## config.mk

```make
export PLATFORM = ihp-sg13g2
export DESIGN_NAME = acc_sequencer_flat
export DESIGN_NICKNAME = d
export VERILOG_FILES = /design/src/rtl/acc_seq_if.sv /design/src/rtl/acc_sequencer.sv /design/src/flat_wrapper.sv
export SDC_FILE = /design/constraint.sdc
export NUM_CORES = 1
export LEC_CHECK = 0
export BUFFER_PORTS_ARGS = -buffer_cell sg13g2_buf_1
export CAP_MARGIN = 30
export CORE_AREA = 22 22 85 88
export CTS_CLUSTER_DIAMETER = 200
export DETAILED_ROUTE_END_ITERATION = 6
export DIE_AREA = 0 0 107 110
export HOLD_SLACK_MARGIN = 0.1
export PLACE_DENSITY_LB_ADDON = 0.1
export SKIP_CTS_REPAIR_TIMING = 1
export SLEW_MARGIN = 20
export SYNTH_ARGS = -nofsm -noshare
export SYNTH_HDL_FRONTEND = slang
export SYNTH_SLANG_ARGS = --single-unit
```

## constraint.sdc

```tcl
create_clock -name clk -period 0.95 [get_ports clk]
set_input_delay 0.19 -clock clk [delete_from_list [all_inputs] [get_ports clk]]
set_output_delay 0.19 -clock clk [all_outputs]
set_load 0.03 [all_outputs]
```

## src/rtl/acc_seq_if.sv

```systemverilog
// Command/response handshake bundle between a host and the accumulator sequencer.
interface acc_seq_if #(parameter int W = 4);
  logic         cmd_valid;
  logic         cmd_ready;
  logic [3:0]   cmd_op;
  logic [W-1:0] cmd_data;
  logic         rsp_valid;
  logic         rsp_ready;
  logic [W-1:0] rsp_data;

  modport master (output cmd_valid, cmd_op, cmd_data, rsp_ready,
                  input  cmd_ready, rsp_valid, rsp_data);
  modport slave  (input  cmd_valid, cmd_op, cmd_data, rsp_ready,
                  output cmd_ready, rsp_valid, rsp_data);
endinterface

```

## src/rtl/acc_sequencer.sv

```systemverilog
// Sequencer driving an external alu + register pair as an accumulator, one command at a time.
// Optional ACC_SEQ_ZFLAG_EN adds rsp_zero (accumulator == 0, qualified by rsp_valid).
module acc_sequencer #(
  parameter int W   = 4,
  parameter int OCW = 3
) (
  input  logic           clk,
  input  logic           rst_n,
  acc_seq_if.slave       bus,
  output logic [OCW-1:0] alu_oc,
  output logic [W-1:0]   alu_a,
  output logic [W-1:0]   alu_b,
  input  logic [W-1:0]   alu_f,
  output logic           reg_cl,
  output logic           reg_ld,
  output logic           reg_inc,
  output logic           reg_dec,
  output logic           reg_sr,
  output logic           reg_ir,
  output logic           reg_sl,
  output logic           reg_il,
  output logic [W-1:0]   reg_in,
  input  logic [W-1:0]   reg_out
`ifdef ACC_SEQ_ZFLAG_EN
  ,
  output logic           rsp_zero
`endif
);
  typedef enum logic [1:0] {IDLE, EXEC, WB, RESP} state_t;

  state_t       r_state, w_next;
  logic [3:0]   r_op;
  logic [W-1:0] r_data;
  logic [W-1:0] r_res;
  logic         w_accept;

  assign w_accept = (r_state == IDLE) && bus.cmd_valid;

  always_ff @(posedge clk or negedge rst_n) begin
    if (!rst_n) begin
      r_state <= IDLE;
      r_op    <= '0;
      r_data  <= '0;
      r_res   <= '0;
    end else begin
      r_state <= w_next;
      if (w_accept) begin
        r_op   <= bus.cmd_op;
        r_data <= bus.cmd_data;
      end
      if (r_state == EXEC && !r_op[3]) r_res <= alu_f;
    end
  end

  // Strobes decode from registered state only, so async reset kills them at once.
  always_comb begin
    w_next  = r_state;
    reg_cl  = 1'b0;
    reg_ld  = 1'b0;
    reg_inc = 1'b0;
    reg_dec = 1'b0;
    reg_sr  = 1'b0;
    reg_ir  = 1'b0;
    reg_sl  = 1'b0;
    reg_il  = 1'b0;
    reg_in  = '0;
    case (r_state)
      IDLE: if (w_accept) w_next = EXEC;
      EXEC: begin
        if (r_op[3]) begin
          w_next = RESP;
          case (r_op[2:0])
            3'd0: reg_cl = 1'b1;
            3'd1: begin reg_ld = 1'b1; reg_in = r_data; end
            3'd2: reg_inc = 1'b1;
            3'd3: reg_dec = 1'b1;
            3'd4: begin reg_sr = 1'b1; reg_ir = r_data[0]; end
            3'd5: begin reg_sl = 1'b1; reg_il = r_data[0]; end
            default: ;
          endcase
        end else begin
          w_next = WB;
        end
      end
      WB: begin
        reg_ld = 1'b1;
        reg_in = r_res;
        w_next = RESP;
      end
      RESP: if (bus.rsp_ready) w_next = IDLE;
      default: w_next = IDLE;
    endcase
  end

  assign bus.cmd_ready = (r_state == IDLE);
  assign bus.rsp_valid = (r_state == RESP);
  assign bus.rsp_data  = (r_state == RESP) ? reg_out : '0;

  assign alu_oc = r_op[OCW-1:0];
  assign alu_a  = reg_out;
  assign alu_b  = r_data;

`ifdef ACC_SEQ_ZFLAG_EN
  assign rsp_zero = (r_state == RESP) && (reg_out == '0);
`endif
endmodule

```

## src/flat_wrapper.sv

```systemverilog
// flat-port wrapper written by rule: the top's interface ports become plain ports
module acc_sequencer_flat 
#(
  parameter int W   = 4,
  parameter int OCW = 3
)
  (clk, rst_n, alu_oc, alu_a, alu_b, alu_f, reg_cl, reg_ld, reg_inc, reg_dec, reg_sr, reg_ir, reg_sl, reg_il, reg_in, reg_out, bus_cmd_valid, bus_cmd_op, bus_cmd_data, bus_rsp_ready, bus_cmd_ready, bus_rsp_valid, bus_rsp_data);
  acc_seq_if #(.W(W)) bus_i ();
  input  logic clk;
  input  logic rst_n;
  output logic [OCW-1:0] alu_oc;
  output logic [W-1:0] alu_a;
  output logic [W-1:0] alu_b;
  input  logic [W-1:0] alu_f;
  output logic reg_cl;
  output logic reg_ld;
  output logic reg_inc;
  output logic reg_dec;
  output logic reg_sr;
  output logic reg_ir;
  output logic reg_sl;
  output logic reg_il;
  output logic [W-1:0] reg_in;
  input  logic [W-1:0] reg_out;
  input wire logic [$bits(bus_i.cmd_valid)-1:0] bus_cmd_valid;
  input wire logic [$bits(bus_i.cmd_op)-1:0] bus_cmd_op;
  input wire logic [$bits(bus_i.cmd_data)-1:0] bus_cmd_data;
  input wire logic [$bits(bus_i.rsp_ready)-1:0] bus_rsp_ready;
  output wire logic [$bits(bus_i.cmd_ready)-1:0] bus_cmd_ready;
  output wire logic [$bits(bus_i.rsp_valid)-1:0] bus_rsp_valid;
  output wire logic [$bits(bus_i.rsp_data)-1:0] bus_rsp_data;
  assign bus_i.cmd_valid = bus_cmd_valid;
  assign bus_i.cmd_op = bus_cmd_op;
  assign bus_i.cmd_data = bus_cmd_data;
  assign bus_i.rsp_ready = bus_rsp_ready;
  assign bus_cmd_ready = bus_i.cmd_ready;
  assign bus_rsp_valid = bus_i.rsp_valid;
  assign bus_rsp_data = bus_i.rsp_data;
  acc_sequencer #(.W(W), .OCW(OCW)) u_core (.clk(clk), .rst_n(rst_n), .bus(bus_i), .alu_oc(alu_oc), .alu_a(alu_a), .alu_b(alu_b), .alu_f(alu_f), .reg_cl(reg_cl), .reg_ld(reg_ld), .reg_inc(reg_inc), .reg_dec(reg_dec), .reg_sr(reg_sr), .reg_ir(reg_ir), .reg_sl(reg_sl), .reg_il(reg_il), .reg_in(reg_in), .reg_out(reg_out));
endmodule
```

==> metrics.md <==
| Metric | Value |
|---|---|
| Comb pwr share | 0.525 |
| Yosys top cell area share | 0.514 |
| Post-synthesis mux area share | 0.163 |
| Commonest cells in the netlist | dfrbpq_1, mux2_1, and2_1, buf_1, nor2_1 |
| Crit path from | u_core.r_state[1] |
| Metal4 routed wirelength | 16 um |
| Area contributors post-synth | dfrbpq_1, mux2_1, and2_1, buf_1, a21o_1 |
| Switch Pwr | 1060 uW |
| H-tree depth | 1 |
| Ports | 49 |
| Synthesized Nets | 92 |
| Wire length on Metal3 | 1850 um |
| Startpoint Class | flop |
| Power, Total | 3200 uW |
| Initial Util | 0.330 |
| Cell area after layout | 2080 um2 |
| Max-fanout violation count | 0 |
| Drt first pass iters | 3 |
| Arr. time, crit path | 0.95 ns |
| Critical path type | reg2out |
| CP delay by family, top | buffers and inverters |
| CP Capture Type | output pin |
| Sw Ratio | 0.330 |
| Fin Hold WS | 0.153 ns |
| First-pass GRT wire length | 5280 um |
| Final setup violation count | 18 |
| Core region area | 4040 um2 |
| Most common flop cell mapped by yosys | dfrbpq_1 |
| Via count | 706 |
| WP buf/inv | 2 |
| # DRC | 0 |
| Chip Width | 107 um |
| Compound-Gate Fraction of Synth Area | 0.0598 |
| Non-Filler Instances | 136 |
| Gate Count Post-Synth | 72 |
| Biggest area consumer among synthesized cells | dfrbpq_1 |
| Worst path max stage delay | 0.21 ns |
| Total Wirelength | 3640 um |
| Wl on Metal2 | 1770 um |
| Fmax | 880 MHz |
| Unrepaired setup endpoints after global routing | true |
| Max Slew Vio Count | 0 |
| CP max-delay cell | dfrbpq_2 |
| CTS Buf Count | 3 |
| Clk Latency, worst-skew pair | 0.18 ns |
| Syn Area/Cell | 18.5 um2 |
| Critical-path cell list | nand2b_2 -> nor4_2 -> buf_2 -> a21o_1 -> buf_8 |
| Final setup skew | 0.0106 ns |
| CP Max Fanout | 5 |
| Input/output buffers | 48 |
| Die area | 11800 um2 |
| Row count | 17 |
| DP Cell Count | 124 |
| HP Start | bus_rsp_ready |
| Via-to-Cell Ratio | 5.19 |
| Max_cap viols | 0 |
| Req. time, crit path | 0.76 ns |
| Vias in the first global route | 745 |
| Yosys warns | 1 |
| DR iter-0 viols | 29 |
| N_taps | 0 |
| Simple-Gate Fraction of Synth Area | 0.212 |
| Sequential share of the synthesized area | 0.514 |
| N_diodes | 0 |
| Clk pin slew, worst setup/hold paths | 0.08 ns |
| Outcome | complete, but fails checks |
| CTS Buffer Depth | 2 |
| Total track usage | 0.0424 |
| Power share of the clock group | 0.057 |
| R2R Path Start | u_core.r_state[0] |
| Root buf cell | buf_2 |
| Maximum VDD drop | 9.05 mV |
| Synthesis-to-layout area growth | 55.4% |
| Min cycle time layout | 1.14 ns |
| Placed wire-length estimate | 2930 um |
| Worst-Margin Slew | 0.189 ns |
| Max-slew headroom | 0.924 |
| Clk sinks | 14 |
| Final Wtd Congestion | 0.595 |
| Final setup margin | -0.187 ns |
| #FFs+latches synth | 14 |
| Internal | 2140 uW |
| Tightest Hold Check Type | in2reg |
| Synth Cell Area | 1340 um2 |
| Post-DRT Antenna Nets | 0 |
| Most common cell in the netlist | dfrbpq_1 |
| Proportion of layout cells with a drive suffix above 1 | 0.331 |
| Power Dens Cells | 1540 nW/um2 |
| Dpl cell area | 1720 um2 |
| Height of the chip | 110 um |
| Largest family of logic cells by synthesized area | simple AND/OR/NAND/NOR gates |
| GRT overflow | 0 |
| Seq pwr share | 0.419 |
| P_leak | 0.137 uW |
| Detailed-route wire length per cell | 26.7 um |
| Failing checks | setup timing |
| Fin nets | 158 |
| TritonCTS clock tree | built |
| Largest net degree at the start of global routing | 9 |
| XOR/XNOR share of the synthesized area | 0 |
| Period utilisation layout | 1.20 |
| Netlist cell types | 21 |
| Initial antenna violation count | 0 |
| Post-Place Setup Slack | -0.104 ns |
| Final Hold Fails | 0 |
-- per-layer routing --
layer   vias up  GRT usage  part of all wire
Metal5        -          0                 0
Metal1      381          -                 -
Metal3        4     0.0761              0.51
Metal4        0          0            0.0044
Metal2      321     0.0952              0.49
-- path summary, 6_finish.rpt --
kind,end,slack [ns],cells past startpoint
max in group asynchronous,u_core.alu_b[3],0.43,2
min reg2reg,u_core.r_res[1],0.33,1
min in group asynchronous,u_core.r_res[3],0.32,1
max,reg_in[1],-0.19,5
min,u_core.r_state[1],0.15,2
max reg2reg,u_core.r_res[0],0.03,6
-- final cells by class --
class / instances / area, um2
multi-input cells: 48 / 610
repair buffers: 69 / 735
fillers: 249 / 1970
clock buffers: 3 / 27.2
flip-flops and latches: 14 / 693
inverters: 2 / 10.9
-- flip-flops by register name, indices dropped and copies added, names as in the netlist --
name,flops
u_core.r_op,4
u_core.r_res,4
u_core.alu_b,4
u_core.r_state,2
-- stage by stage --
| stage | util | setup TNS [ns] |
|---|---|---|
| finish | 0.514 | -2.40 |
| global route | 0.514 | -3.78 |
| CTS | 0.433 | -4.05 |
| detailed placement | 0.426 | -0.502 |
| global placement | 0.426 | -0.237 |
| floorplan | - | -0.102 |
-- cells in the final DEF (no fill, tap or decap), drive strengths merged --
cell    Yosys  final
dfrbpq     14     14
or2         1      1
a21o        4      4
nand2       2      2
nand4       1      1
a21oi       1      1
mux2       12     12
nor2b       2      2
and2        9      9
inv         2      2
buf         8     72
nand3       1      1
nor4        4      4
o21ai       1      1
nor2        6      6
nand2b      3      3
a22oi       1      1
-- cell families after synthesis --
kind of cell           after synthesis
AO/OA/AOI/OAI                        7
buffers and inverters               10
AND/OR/NAND/NOR                     29
flip-flops                          14
multiplexers                        12
-- power groups by stage --
stage	combinational [uW]	clock (uW)	sequential [uW]
2_1_floorplan	754	0	1410
3_5_place_dp	1200	0	1350
6_report	1680	181	1340
5_1_grt	1780	208	1370
3_3_place_gp	1200	0	1350
4_1_cts	1210	191	1330
No activity file was read; power rests on OpenSTA's default activity.
